File: config.mk
export PLATFORM = asap7
export DESIGN_NAME = mem_port_arbiter_flat
export DESIGN_NICKNAME = d
export VERILOG_FILES = /design/src/rtl/mem_port_arbiter_pkg.sv /design/src/rtl/mem_port_arbiter_if.sv /design/src/rtl/mem_arb_policy.sv /design/src/rtl/mem_port_arbiter.sv /design/src/flat_wrapper.sv
export SDC_FILE = /design/constraint.sdc
export NUM_CORES = 1
export LEC_CHECK = 0
export ABC_CLOCK_PERIOD_IN_PS = 207
export BUFFER_PORTS_ARGS = -buffer_cell BUFx4_ASAP7_75t_R
export CAP_MARGIN = 20
export CORE_ASPECT_RATIO = 1.75
export CORE_UTILIZATION = 46
export CORNER = BC
export DETAILED_ROUTE_END_ITERATION = 16
export PLACE_DENSITY = 0.78
export SYNTH_ARGS = -nofsm -noshare
export SYNTH_HDL_FRONTEND = slang
export SYNTH_HIERARCHICAL = 1
export SYNTH_MINIMUM_KEEP_SIZE = 0
export SYNTH_SLANG_ARGS = --single-unit
File: constraint.sdc
# times in ps, capacitances in fF
create_clock -name clk -period 207 [get_ports clk]
set_input_delay 41.4 -clock clk [delete_from_list [all_inputs] [get_ports clk]]
set_output_delay 41.4 -clock clk [all_outputs]
set_load 1 [all_outputs]
File: src/rtl/mem_port_arbiter_pkg.sv
// Shared encodings for the unified-memory port arbiter.
// Latency: n/a (types and constants only).
// Backpressure: n/a.
package mem_port_arbiter_pkg;

  // Arbiter FSM states
  typedef enum logic [1:0] {
    IDLE  = 2'd0,
    ISSUE = 2'd1,
    WAIT  = 2'd2,
    ACK   = 2'd3
  } state_e;

  // Which requester owns the access in flight
  typedef enum logic {
    OWNER_IF = 1'b0,
    OWNER_D  = 1'b1
  } owner_e;

endpackage

File: src/rtl/mem_port_arbiter_if.sv
// Bundles the fetch, load/store and memory-side signals of the arbiter.
// Latency: n/a (wiring only).
// Backpressure: requesters hold req until their one-cycle ack.
// Ports: slave = arbiter view, master = core/memory (environment) view.
interface mem_port_arbiter_if #(
  parameter int ADDR_W = 32,
  parameter int DATA_W = 32
);
  // instruction-fetch requester
  logic              if_req;
  logic [ADDR_W-1:0] if_addr;
  logic              if_ack;
  logic [DATA_W-1:0] if_rdata;
  // load/store requester
  logic              d_req;
  logic              d_we;
  logic [ADDR_W-1:0] d_addr;
  logic [DATA_W-1:0] d_wdata;
  logic              d_ack;
  logic [DATA_W-1:0] d_rdata;
  // single memory port
  logic              mem_en;
  logic              mem_we;
  logic [ADDR_W-1:0] mem_addr;
  logic [DATA_W-1:0] mem_wdata;
  logic [DATA_W-1:0] mem_rdata;
  // status
  logic              busy;

  modport slave (
    input  if_req, if_addr, d_req, d_we, d_addr, d_wdata, mem_rdata,
    output if_ack, if_rdata, d_ack, d_rdata,
    output mem_en, mem_we, mem_addr, mem_wdata, busy
  );

  modport master (
    output if_req, if_addr, d_req, d_we, d_addr, d_wdata, mem_rdata,
    input  if_ack, if_rdata, d_ack, d_rdata,
    input  mem_en, mem_we, mem_addr, mem_wdata, busy
  );
endinterface

File: src/rtl/mem_arb_policy.sv
// Combinational winner selection and next-streak value for the arbiter.
// Latency: 0 cycles (pure combinational).
// Backpressure: none; the caller decides when a grant is actually taken.
// Ports: if_req_i/d_req_i requests, streak_i current streak,
//        grant_vld_o/grant_owner_o winner, streak_nxt_o streak after this grant.
module mem_arb_policy
  import mem_port_arbiter_pkg::*;
#(
  parameter int STREAK_MAX = 4,
  parameter int STREAK_W   = $clog2(STREAK_MAX + 1)
) (
  input  logic                if_req_i,
  input  logic                d_req_i,
  input  logic [STREAK_W-1:0] streak_i,
  output logic                grant_vld_o,
  output owner_e              grant_owner_o,
  output logic [STREAK_W-1:0] streak_nxt_o
);

  logic streak_full;
  logic fetch_wins;

  assign streak_full = (streak_i == STREAK_W'(STREAK_MAX));
  // Data normally wins; a waiting fetch overrides once data has had its run.
  assign fetch_wins  = if_req_i && (!d_req_i || streak_full);

  assign grant_vld_o   = if_req_i || d_req_i;
  assign grant_owner_o = fetch_wins ? OWNER_IF : OWNER_D;

  always_comb begin
    streak_nxt_o = streak_i;
    if (grant_vld_o) begin
      if (fetch_wins || !if_req_i) begin
        // fetch served, or nobody was starving: the streak restarts
        streak_nxt_o = '0;
      end else if (!streak_full) begin
        streak_nxt_o = streak_i + STREAK_W'(1);
      end
    end
  end

endmodule

File: src/rtl/mem_port_arbiter.sv
// Shares one single-port memory between instruction fetch and load/store.
// Latency: read ack MEM_LAT+2 cycles after the request is sampled, write ack 2.
// Backpressure: a requester stalls (holds req) until its one-cycle ack.
// Ports: clk, rst (sync, active high); bus = fetch, data and memory signals.
module mem_port_arbiter
  import mem_port_arbiter_pkg::*;
#(
  parameter int ADDR_W     = 32,
  parameter int DATA_W     = 32,
  parameter int MEM_LAT    = 2,
  parameter int STREAK_MAX = 4
) (
  input  logic                clk,
  input  logic                rst,
  mem_port_arbiter_if.slave   bus
);

  localparam int CNT_W    = $clog2(MEM_LAT) + 1;
  localparam int STREAK_W = $clog2(STREAK_MAX + 1);

  state_e              state_q, state_d;
  owner_e              owner_q, owner_d;
  logic                we_q, we_d;
  logic [ADDR_W-1:0]   addr_q, addr_d;
  logic [DATA_W-1:0]   wdata_q, wdata_d;
  logic [CNT_W-1:0]    cnt_q, cnt_d;
  logic [STREAK_W-1:0] streak_q, streak_d;
  logic [DATA_W-1:0]   if_rdata_q, if_rdata_d;
  logic [DATA_W-1:0]   d_rdata_q, d_rdata_d;

  logic                grant_vld;
  owner_e              grant_owner;
  logic [STREAK_W-1:0] streak_nxt;

  mem_arb_policy #(
    .STREAK_MAX (STREAK_MAX),
    .STREAK_W   (STREAK_W)
  ) u_policy (
    .if_req_i      (bus.if_req),
    .d_req_i       (bus.d_req),
    .streak_i      (streak_q),
    .grant_vld_o   (grant_vld),
    .grant_owner_o (grant_owner),
    .streak_nxt_o  (streak_nxt)
  );

  always_ff @(posedge clk) begin
    if (rst) begin
      state_q    <= IDLE;
      owner_q    <= OWNER_IF;
      we_q       <= 1'b0;
      addr_q     <= '0;
      wdata_q    <= '0;
      cnt_q      <= '0;
      streak_q   <= '0;
      if_rdata_q <= '0;
      d_rdata_q  <= '0;
    end else begin
      state_q    <= state_d;
      owner_q    <= owner_d;
      we_q       <= we_d;
      addr_q     <= addr_d;
      wdata_q    <= wdata_d;
      cnt_q      <= cnt_d;
      streak_q   <= streak_d;
      if_rdata_q <= if_rdata_d;
      d_rdata_q  <= d_rdata_d;
    end
  end

  always_comb begin
    state_d    = state_q;
    owner_d    = owner_q;
    we_d       = we_q;
    addr_d     = addr_q;
    wdata_d    = wdata_q;
    cnt_d      = cnt_q;
    streak_d   = streak_q;
    if_rdata_d = if_rdata_q;
    d_rdata_d  = d_rdata_q;
    unique case (state_q)
      IDLE: begin
        if (grant_vld) begin
          owner_d  = grant_owner;
          streak_d = streak_nxt;
          state_d  = ISSUE;
          if (grant_owner == OWNER_D) begin
            we_d    = bus.d_we;
            addr_d  = bus.d_addr;
            wdata_d = bus.d_wdata;
          end else begin
            // fetches never write; last write data is simply held
            we_d   = 1'b0;
            addr_d = bus.if_addr;
          end
        end
      end
      ISSUE: begin
        if (we_q) begin
          state_d = ACK;
        end else begin
          cnt_d   = CNT_W'(MEM_LAT - 1);
          state_d = WAIT;
        end
      end
      WAIT: begin
        if (cnt_q == '0) begin
          if (owner_q == OWNER_D) d_rdata_d  = bus.mem_rdata;
          else                    if_rdata_d = bus.mem_rdata;
          state_d = ACK;
        end else begin
          cnt_d = cnt_q - CNT_W'(1);
        end
      end
      ACK: begin
        state_d = IDLE;
      end
      default: state_d = IDLE;
    endcase
  end

  assign bus.mem_en    = (state_q == ISSUE);
  assign bus.mem_we    = we_q;
  assign bus.mem_addr  = addr_q;
  assign bus.mem_wdata = wdata_q;
  assign bus.if_ack    = (state_q == ACK) && (owner_q == OWNER_IF);
  assign bus.d_ack     = (state_q == ACK) && (owner_q == OWNER_D);
  assign bus.if_rdata  = if_rdata_q;
  assign bus.d_rdata   = d_rdata_q;
  assign bus.busy      = (state_q != IDLE);

endmodule

File: src/flat_wrapper.sv
// flat-port wrapper written by rule: the top's interface ports become plain ports
module mem_port_arbiter_flat import mem_port_arbiter_pkg::*;
#(
  parameter int ADDR_W     = 32,
  parameter int DATA_W     = 32,
  parameter int MEM_LAT    = 2,
  parameter int STREAK_MAX = 4
)
  (clk, rst, bus_if_req, bus_if_addr, bus_d_req, bus_d_we, bus_d_addr, bus_d_wdata, bus_mem_rdata, bus_if_ack, bus_if_rdata, bus_d_ack, bus_d_rdata, bus_mem_en, bus_mem_we, bus_mem_addr, bus_mem_wdata, bus_busy);
  mem_port_arbiter_if #(.ADDR_W(ADDR_W), .DATA_W(DATA_W)) bus_i ();
  input  logic clk;
  input  logic rst;
  input wire logic [$bits(bus_i.if_req)-1:0] bus_if_req;
  input wire logic [$bits(bus_i.if_addr)-1:0] bus_if_addr;
  input wire logic [$bits(bus_i.d_req)-1:0] bus_d_req;
  input wire logic [$bits(bus_i.d_we)-1:0] bus_d_we;
  input wire logic [$bits(bus_i.d_addr)-1:0] bus_d_addr;
  input wire logic [$bits(bus_i.d_wdata)-1:0] bus_d_wdata;
  input wire logic [$bits(bus_i.mem_rdata)-1:0] bus_mem_rdata;
  output wire logic [$bits(bus_i.if_ack)-1:0] bus_if_ack;
  output wire logic [$bits(bus_i.if_rdata)-1:0] bus_if_rdata;
  output wire logic [$bits(bus_i.d_ack)-1:0] bus_d_ack;
  output wire logic [$bits(bus_i.d_rdata)-1:0] bus_d_rdata;
  output wire logic [$bits(bus_i.mem_en)-1:0] bus_mem_en;
  output wire logic [$bits(bus_i.mem_we)-1:0] bus_mem_we;
  output wire logic [$bits(bus_i.mem_addr)-1:0] bus_mem_addr;
  output wire logic [$bits(bus_i.mem_wdata)-1:0] bus_mem_wdata;
  output wire logic [$bits(bus_i.busy)-1:0] bus_busy;
  assign bus_i.if_req = bus_if_req;
  assign bus_i.if_addr = bus_if_addr;
  assign bus_i.d_req = bus_d_req;
  assign bus_i.d_we = bus_d_we;
  assign bus_i.d_addr = bus_d_addr;
  assign bus_i.d_wdata = bus_d_wdata;
  assign bus_i.mem_rdata = bus_mem_rdata;
  assign bus_if_ack = bus_i.if_ack;
  assign bus_if_rdata = bus_i.if_rdata;
  assign bus_d_ack = bus_i.d_ack;
  assign bus_d_rdata = bus_i.d_rdata;
  assign bus_mem_en = bus_i.mem_en;
  assign bus_mem_we = bus_i.mem_we;
  assign bus_mem_addr = bus_i.mem_addr;
  assign bus_mem_wdata = bus_i.mem_wdata;
  assign bus_busy = bus_i.busy;
  mem_port_arbiter #(.ADDR_W(ADDR_W), .DATA_W(DATA_W), .MEM_LAT(MEM_LAT), .STREAK_MAX(STREAK_MAX)) u_core (.clk(clk), .rst(rst), .bus(bus_i));
endmodule
==> results.yml, run 1 <==
status:
  status: "finished clean"
worst_setup_path:
  rr_endpoint: "u_core/bus.d_rdata[3]$_SDFFE_PP0P_"
  cp.arrival_ps: 164
  worst-r2r-setup-slack_ps: 7
  worstSetupPathType: "reg2out"
  cp.required_ps: 166
  rr_worst_depth: 6
  cp-start-kind: "flop"
  cp_max_fo: 4
  r2r_start: "u_core/state_q[1]$_SDFFE_PP0P_"
  crit_path_end_kind: "output port"
floorplan:
  std_cell_rows: 68
  start_util_pct: 46.4
  die_h_um: 20.5
  core_um2: 193
  io_pins: 266
  die-area_um2: 257
  die_x_um: 12.6
yosys:
  synth_seq_cells: 137
  async_flop_share_pct: 0
  synth_simple_gate_area_share_pct: 12.6
  syn_area_um2: 89.8
  synth_comb_area_leader: "compound AO/OA/AOI/OAI gates"
  synthFlopType: "DFFHQNx1"
  synth_compound_area_share_pct: 27.9
  synth_cell_types: 26
  synth_nets: 837
  syn_inst: 704
  synth_xor_area_share_pct: 0.373
  ys_seq_area_share_pct: 44.5
  syn_avg_cell_area_um2: 0.128
  yosys.area_share.adder_pct: 0
  yosys_warnings: 34
cts:
  ctsHtreeMaxLevel: 4
  clkLatencyLatePin_ps: 62
  cts_buffer_depth: 2
  cts_tree: "built"
  numCtsBuffers: 17
  clk_pin_slew_ps: 13
  root_buffer: "BUFx4"
  clkSinkCount: 137
final_layout:
  drive_above_1_share_pct: 50.2
  diodes: 0
  seq_area_um2: 40.0
  post-route-util_pct: 65.0
  n_fill_cell: 1023
  multi_input_area_um2: 36.7
  area_growth_syn_to_layout_pct: 39.9
  postLayoutCellArea_um2: 126
  final_nets: 1103
grt:
  grt_pass1_wl_um: 3240
  gr-total-overflow: 0
  grt_max_degree: 58
  grt_usage_pct: 9.78
  grt_pass1_vias: 6821
routing:
  route.vias.total: 6898
  first_pass_iters: 4
  wl_per_cell_um: 1.88
  first_iter_violations: 146
  drcViolationCount: 0
  drtAntennaViolNets: 0
  finalWirelength_um: 2100
  vias_per_cell: 6.16
timing:
  grt_setup_unrepaired: "true"
  max-slew-margin-rel_pct: 75.5
  max_freq_ghz: 4.87
  tns_ps: 0
  fin_crit_ps: 205
  setup_viol: 0
  finalHoldViolations: 0
  tightest_slew_ps: 78.3
  slew_viol_final: 0
  skew_ps: 4.03
  fin_crit_sh_pct: 99.2
  hold_ws_ps: 4.29
min_path:
  hp-start: "bus_d_wdata[16]"
  worst_hold_path.num_cells: 2
  hold_class: "in2reg"
  hold_end: "u_core/bus.mem_wdata[16]$_SDFFE_PP0P_"
placement:
  place_congestion: 0.563
  dp.final_hpwl_um: 1610
  port_buffers: 265
  dpl_cell_area_um2: 118
power:
  p_leak_nw: 79.8
  ir_drop_uv: 18700
  powerDensity_mw_per_mm2: 28400
flow_run:
  drv_cap: 0
-- synth_stat cells (3+ instances only) --
library cell	instances	area, µm²
OR4x1	3	0.306
INVx1	176	7.70
NAND2x2	3	0.437
AO21x1	36	3.15
BUFx2	32	2.33
AOI211x1	32	5.60
NOR2x1	4	0.350
BUFx4f	6	0.700
DFFHQNx1	137	39.9
OA21x2	3	0.306
AND2x2	7	0.612
BUFx6f	6	0.875
BUFx3	9	0.787
OA211x2	133	15.5
BUFx12f	3	0.787
AND3x1	4	0.350
OR3x1	5	0.437
NAND2x1	97	8.49
-- power breakdown --
group          internal [W]  switching [W]  leakage [nW]
logic              0.000631       0.000429          51.9
clock network      0.000760       0.000424          5.63
registers           0.00124      0.0000823          22.3
total               0.00263       0.000936          79.8
-- cell usage in the layout (no fill, tap or decap), types with 4 or more instances in the layout --
cell        n
BUFx6f     14
BUFx10     16
INVx3       6
BUFx2       4
AO21x1     35
NOR2x1      4
OR3x1       5
AND2x2      7
OA211x2   133
AOI211x1   32
BUFx4     263
INVx1     172
DFFHQNx1  136
AND3x1      4
NAND2x1    97
BUFx3      24
-- cell type report --
class / count / area share [%]
Sequential cell: 137 / 31.8
Multi-Input combinational cell: 335 / 29.2
Timing Repair Buffer: 303 / 24.8
Inverter: 176 / 6.20
Clock buffer: 26 / 4.36
Tap cell: 136 / 3.16
Clock inverter: 6 / 0.406
-- critical path: stages, from the launching register on --
cell and delay, ps:
DFFHQNx2 46, BUFx6f 18, INVx3 5, AND3x1 19, BUFx4f 14
-- layer usage --
metal	global-route usage [%]	routed length, µm	up-vias
M4	4.23	171	183
M7	0	0	-
M2	17.1	666	3510
M6	0	0	0
M5	6.63	226	0
M3	20.1	1030	392
M1	-	-	2813
-- sequential cells by signal, summed over array words and instances (netlist names), 2 cells and up --
signal	cells
u_core/bus.mem_addr	32
u_core/bus.d_rdata	32
u_core/cnt_q	2
u_core/bus.mem_wdata	32
u_core/bus.if_rdata	32
u_core/streak_q	3
u_core/state_q	2
-- metrics by stage --
| step | total power (W) | setup slack, ps | instances |
|---|---|---|---|
| floorplan | 0.00201 | 3.33 | 704 |
| global placement | 0.00238 | 5.43 | 1077 |
| detailed placement | 0.00238 | 4.02 | 1077 |
| CTS | 0.00358 | -0.00468 | 1116 |
| global route | 0.00366 | -4.89 | 1119 |
| finish | 0.00357 | 1.75 | 1119 |
-- cells by family after synthesis --
family,count (synthesis)
buffers and inverters,232
AO/OA/AOI/OAI,208
flip-flops,137
AND/OR/NAND/NOR,125
XOR/XNOR,2
-- repair_timing --
item,in CTS,in global routing
setup buffers,6,3
hold buffers,1,0
endpoints found under the setup margin,4,4
hold endpoints to repair,8,0
gates resized for setup,10,2
pin swaps,2,2
cloned,0,0
-- worst max-delay path by stage --
stage | depth (start not counted) | slack, ps | end | start
6_report | 4 | 2 | bus_if_ack | u_core/state_q[1]$_SDFFE_PP0P_
5_1_grt | 4 | -5 | bus_if_ack | u_core/state_q[1]$_SDFFE_PP0P_
4_1_cts | 4 | -0.005 | bus_d_ack | u_core/state_q[1]$_SDFFE_PP0P_
3_5_place_dp | 7 | 4 | u_core/bus.mem_wdata[27]$_SDFFE_PP0P_ | bus_if_req
3_3_place_gp | 7 | 5 | u_core/bus.mem_wdata[29]$_SDFFE_PP0P_ | bus_if_req
2_1_floorplan | 9 | 3 | u_core/bus.mem_addr[2]$_SDFFE_PP0P_ | u_core/streak_q[2]$_SDFFE_PP0P_
No activity file was read; power rests on OpenSTA's default activity.
==> inputs of run 2 (changes only) <==
ABC_AREA = 1   (was unset)
CORE_UTILIZATION = 48   (was 46)
PLACE_DENSITY = 0.79   (was 0.78)
==> run 2 against run 1 <==
Compared with the run above:
- global-route usage is 0.10 points higher
- fmax is 0.29% lower
- clock power is 13% lower
- combinational power is 12% lower
- synthesized cell count is 22% higher
- utilization is 0.19 points lower
- die area is 17% higher
- critical path depth stayed put
- sequential share of layout area is 5.0 points lower
- largest cell class is now multi-input gates
==> results.yml, run 2 <==
status:
  status: "finished clean"
yosys:
  synth_cell_types: 22
  synth_nets: 991
  syn_avg_cell_area_um2: 0.131
  async_flop_share_pct: 0
  synthFlopType: "DFFHQNx1"
  syn_area_um2: 112
  yosys_warnings: 34
  synth.top_cell.area_share_pct: 35.5
  synthTopCellsByCount: "INVx1 (144), DFFHQNx1 (137), AOI21x1 (103)"
  synth_seq_cells: 137
  syn_inst: 858
  synthTopCellsByArea: "DFFHQNx1 (36%), NAND3x1 (14%), AOI21x1 (11%), OAI21x1 (10%), NOR2x1 (6.3%)"
  yosys.area.top_type: "DFFHQNx1"
  synth_most_common_cell: "INVx1"
  ys_seq_area_share_pct: 35.5
cts:
  cts_tree: "built"
  clk_pin_slew_ps: 11
  clkLatencyLatePin_ps: 62
  numCtsBuffers: 17
  clkSinkCount: 137
  cts_buffer_depth: 2
  root_buffer: "BUFx4"
  ctsHtreeMaxLevel: 4
floorplan:
  std_cell_rows: 74
  io_pins: 266
  die_h_um: 22.3
  die-area_um2: 302
  core_um2: 230
  start_util_pct: 49.0
  die_x_um: 13.6
routing:
  wl_m2_um: 792
  route.vias.total: 7944
  first_pass_iters: 3
  first_iter_violations: 68
  routed-wl-m4_um: 239
  m3WireLength_um: 1230
  vias_per_cell: 6.14
  finalWirelength_um: 2380
  wl_per_cell_um: 1.84
  drtAntennaViolNets: 0
  drcViolationCount: 0
final_layout:
  area_growth_syn_to_layout_pct: 32.3
  diodes: 0
  mostFrequentLayoutCells: "BUFx4 (263), INVx1 (141), DFFHQNx1 (135), AOI21x1 (103), OAI21x1 (99)"
  n_fill_cell: 1177
  seq_area_um2: 40.0
  multi_input_area_um2: 57.8
  drive_above_1_share_pct: 36.2
  final_nets: 1270
  post-route-util_pct: 64.8
  layout_commonest_cell: "BUFx4"
power:
  pwr-share-seq_pct: 37.2
  power_frac_comb_pct: 29.8
  p_sw_share_pct: 29.3
  p_leak_nw: 96.6
  clockPowerShare_pct: 33.1
  ir_drop_uv: 6930
  switching_power_w: 0.000917
  p_int_w: 0.00221
  powerDensity_mw_per_mm2: 21000
worst_setup_path:
  cp_max_fo: 4
  crit_chain: "INVx2 > NAND2x2 > NOR2x1 > BUFx4f"
  rr_worst_depth: 9
  worstSetupPathType: "reg2out"
  cpPeakStageDelay_ps: 45
  crit_path_end_kind: "output port"
  cp.arrival_ps: 164
  r2r_start: "u_core/streak_q[0]$_SDFFE_PP0P_"
  worst-r2r-setup-slack_ps: 1
  path_buf_inv: 2
  crit_start: "u_core/state_q[1]$_SDFFE_PP0P_"
  cpMaxStageDelayCell: "DFFHQNx1"
  rr_endpoint: "u_core/bus.mem_wdata[17]$_SDFFE_PP0P_"
  path_delay_family: "flip-flops"
  path_depth: 4
  cp.required_ps: 166
  cp-start-kind: "flop"
placement:
  preCtsSetupSlack_ps: 6.93
  dp.final_hpwl_um: 1810
  place_congestion: 0.551
  port_buffers: 265
grt:
  grt_pass1_vias: 7703
  grt_pass1_wl_um: 3790
  grt_usage_pct: 9.89
  grt_max_degree: 65
  gr-total-overflow: 0
min_path:
  hold_class: "in2reg"
  worst_hold_path.num_cells: 3
  hold_end: "u_core/bus.mem_we$_SDFFE_PP0P_"
  hp-start: "bus_d_we"
timing:
  fin_crit_ps: 206
  tightest_slew_ps: 89.4
  max-slew-margin-rel_pct: 72.1
  setup_ws_ps: 1.15
  grt_setup_unrepaired: "true"
  fin_crit_sh_pct: 99.4
  slew_viol_final: 0
  finalHoldViolations: 0
  skew_ps: 2.87
  max_freq_ghz: 4.86
  hold_ws_ps: 4.45
  setup_viol: 0
flow_run:
  drv_cap: 0
==> run 2: logic make-up (layout without fill, tap and decap cells) <==
group	Yosys count	in the layout	synth area share (%)
AOI/OAI and AO/OA	271	271	26.4
DFF	137	137	35.5
buffers and inverters	219	506	13.5
and+or+nand+nor	229	229	24.3
xor gates and xnor gates	2	2	0.285
==> run 2: routing by layer <==
layer	share of wire [%]	GRT usage (%)	vias up
M7	0	0	-
M2	33	18.2	4129
M5	5.3	4.30	2
M4	10	5.34	124
M6	0	0	2
M1	-	-	3289
M3	51	20.5	398
==> run 2: how the worst max path moves through the flow <==
| stage | end |
|---|---|
| floorplan | u_core/bus.mem_wdata[10]$_SDFFE_PP0P_ |
| global placement | u_core/bus.mem_wdata[18]$_SDFFE_PP0P_ |
| detailed placement | u_core/bus.mem_wdata[18]$_SDFFE_PP0P_ |
| CTS | bus_mem_en |
| global route | bus_if_ack |
| finish | bus_if_ack |
==> run 2: cell type report <==
| cell class | instances | area share (%) |
|---|---|---|
| multi-input cells | 502 | 38.8 |
| flip-flops and latches | 137 | 26.9 |
| repair buffers | 334 | 23.8 |
| inverters | 145 | 4.31 |
| clock buffers | 27 | 3.36 |
| well taps | 148 | 2.90 |
==> run 2: worst register-to-register path: cells and delay by family, from the launching register on <==
family	cells	stage delay [ps]
flops	1	38
compound gates	2	26
simple gates	3	55
buf+inv	4	76
==> run 2: power by group through the flow <==
stage	Sequential, W	Combinational, W	Clock, W
floorplan	0.00118	0.000667	0
global placement	0.00119	0.000899	0
detailed placement	0.00119	0.000902	0
CTS	0.00116	0.000922	0.00105
global route	0.00116	0.000970	0.00108
finish	0.00116	0.000930	0.00103
==> run 2: through the flow <==
step                      power, W  cells  TNS [ps]  area (µm²)
after floorplan            0.00185    858         0         112
after global placement     0.00209   1228         0         140
after detailed placement   0.00209   1228         0         140
after CTS                  0.00314   1274     -6.49         147
after global routing       0.00322   1293     -25.3         149
final                      0.00313   1293         0         149
==> run 2: repair_timing <==
item,in CTS,in global routing
pin swaps,1,3
hold endpoints to repair,13,19
resized for setup,7,6
setup buffers,6,1
hold buffers,13,18
setup endpoints to repair,4,16
==> inputs of run 3 (changes only) <==
CORE_ASPECT_RATIO = unset   (was 1.75)
PLACE_DENSITY = 0.9   (was 0.79)
==> run 3 against run 2 <==
Compared with the run above:
- the flow now finishes with violations (setup timing)
- sequential power about the same
- routed wire length decreased by 0.67%
- first-iteration DRC count increased by 69%
- via count increased by 0.44%
- critical endpoint is now u_core/bus.d_rdata[2]$_SDFFE_PP0P_
- clock skew increased by 0.34 ps
==> results.yml, run 3 (synthesis results as in run 2) <==
grt:
  grt_pass1_vias: 7897
  gr-total-overflow: 0
  grt_usage_pct: 9.67
  grt_max_degree: 49
  grt_pass1_wl_um: 3820
timing:
  grt_setup_unrepaired: "true"
  finalHoldViolations: 0
  skew_ps: 3.21
  fin_crit_ps: 208
  max_freq_ghz: 4.80
  setup_viol: 6
  max-slew-margin-rel_pct: 64.1
  setup_ws_ps: -1.41
  fin_crit_sh_pct: 101
  tightest_slew_ps: 115
  slew_viol_final: 0
power:
  powerDensity_mw_per_mm2: 22700
  p_leak_nw: 95.4
  ir_drop_uv: 9010
placement:
  port_buffers: 265
  dp.final_hpwl_um: 1800
  dpl_cell_area_um2: 138
  preCtsSetupSlack_ps: 8.63
  place_congestion: 0.549
status:
  status: "complete, but fails checks"
  failed_checks: "setup timing"
cts:
  clk_pin_slew_ps: 12
  cts_tree: "built"
  clkLatencyLatePin_ps: 61
  cts_buffer_depth: 2
  numCtsBuffers: 17
  clkSinkCount: 137
  ctsHtreeMaxLevel: 4
  root_buffer: "BUFx4"
worst_setup_path:
  rr_endpoint: "u_core/bus.d_rdata[2]$_SDFFE_PP0P_"
  worstSetupPathType: "reg2reg"
  crit_path_end_kind: "flop"
  r2r_start: "u_core/state_q[0]$_SDFFE_PP0P_"
  cp-start-kind: "flop"
  crit_start: "u_core/state_q[0]$_SDFFE_PP0P_"
  cp.required_ps: 264
  cp.arrival_ps: 266
  worst-r2r-setup-slack_ps: -1
  cpPeakStageDelay_ps: 44
  crit_top_cell: "BUFx6f"
  endpoint: "u_core/bus.d_rdata[2]$_SDFFE_PP0P_"
  crit_chain: "BUFx6f > BUFx3 > NAND2x1 > NOR2x2 > BUFx6f > NAND3x1 > AOI21x1"
  rr_worst_depth: 7
  cpMaxStageDelayCell: "DFFHQNx2"
  cp_max_fo: 38
routing:
  first_pass_iters: 4
  first_iter_violations: 115
  m3WireLength_um: 1070
  finalWirelength_um: 2370
  drtAntennaViolNets: 0
  wl_m2_um: 880
  vias_per_cell: 6.42
  route.vias.total: 7979
  drcViolationCount: 0
  wl_per_cell_um: 1.91
  routed-wl-m4_um: 322
final_layout:
  area_growth_syn_to_layout_pct: 30.2
  postLayoutCellArea_um2: 147
  n_fill_cell: 1068
  layout_commonest_cell: "BUFx4"
  final_nets: 1251
  multi_input_area_um2: 57.7
  drive_above_1_share_pct: 35.3
  seq_area_um2: 40.0
  mostFrequentLayoutCells: "BUFx4 (263), INVx1 (141), DFFHQNx1 (135), AOI21x1 (103), OAI21x1 (99)"
  diodes: 0
flow_run:
  drv_cap: 0
floorplan:
  io_pins: 266
  die_h_um: 17.3
  die-area_um2: 300
  core_um2: 231
  start_util_pct: 48.7
  die_x_um: 17.3
  std_cell_rows: 56
min_path:
  hp-start: "bus_d_wdata[24]"
  hold_class: "in2reg"
==> run 3: cell count changes in the layout (fill, tap and decap cells not counted), sizes merged <==
cell	previous run	this run
INV	145	153
BUF	361	338
==> run 3: what timing repair did <==
item / 4_1_cts / 5_1_grt
hold buffers: 0 / 8
setup endpoints to repair: 4 / 20
setup buffers: 7 / 1
hold endpoints to repair: 0 / 8
gates resized for setup: 4 / 8
pin swaps: 0 / 2
==> run 3: where the power goes <==
group          switching (W)  internal [W]  total, W
sequential         0.0000348       0.00112   0.00116
clock               0.000457      0.000804   0.00126
combinational       0.000501      0.000410  0.000911
total               0.000993       0.00234   0.00333
==> run 3: area by class of cell <==
class | count | area share (%)
multi-input combinational | 502 | 39.4
inverter | 145 | 4.38
clock buffer | 23 | 3.81
sequential | 137 | 27.3
tap | 112 | 2.23
clock inverter | 8 | 0.527
timing repair buffer | 315 | 22.4
==> run 3: worst min path at each step <==
stage / cells after the start / end / slack (ps)
after floorplan: 1 / u_core/cnt_q[0]$_SDFFE_PP0P_ / 39
after global placement: 1 / u_core/cnt_q[0]$_SDFFE_PP0P_ / 41
after detailed placement: 1 / u_core/cnt_q[0]$_SDFFE_PP0P_ / 41
after CTS: 3 / u_core/bus.mem_wdata[24]$_SDFFE_PP0P_ / 1
after global routing: 3 / u_core/bus.mem_wdata[18]$_SDFFE_PP0P_ / 0.09
final: 3 / u_core/bus.mem_wdata[24]$_SDFFE_PP0P_ / 2
==> run 3: critical path: cells and delay by family (launching register included) <==
| family | cells | cell delay [ps] |
|---|---|---|
| buffers and inverters | 3 | 56 |
| flip-flops | 1 | 44 |
| AND/OR/NAND/NOR | 3 | 62 |
| AO/OA/AOI/OAI | 1 | 9 |
==> run 3: stage by stage <==
stage	hold slack (ps)	utilization (%)	std cells	total power, W	setup TNS (ps)
2_1_floorplan	39.0	-	858	0.00185	0
5_1_grt	0.0875	63.4	1242	0.00341	-16.5
3_3_place_gp	41.2	59.8	1195	0.00207	0
4_1_cts	0.978	62.9	1233	0.00334	-2.02
6_report	2.46	63.4	1242	0.00333	-2.99
3_5_place_dp	40.8	59.8	1195	0.00208	0
==> run 3: routing by layer <==
| layer | track usage (%) | up-vias | share of wire (%) |
|---|---|---|---|
| M1 | - | 3255 | - |
| M2 | 20.9 | 4103 | 37 |
| M3 | 17.7 | 501 | 45 |
| M4 | 6.33 | 120 | 14 |
| M5 | 2.85 | 0 | 4.0 |
| M6 | 0 | 0 | 0 |
| M7 | 0 | - | 0 |
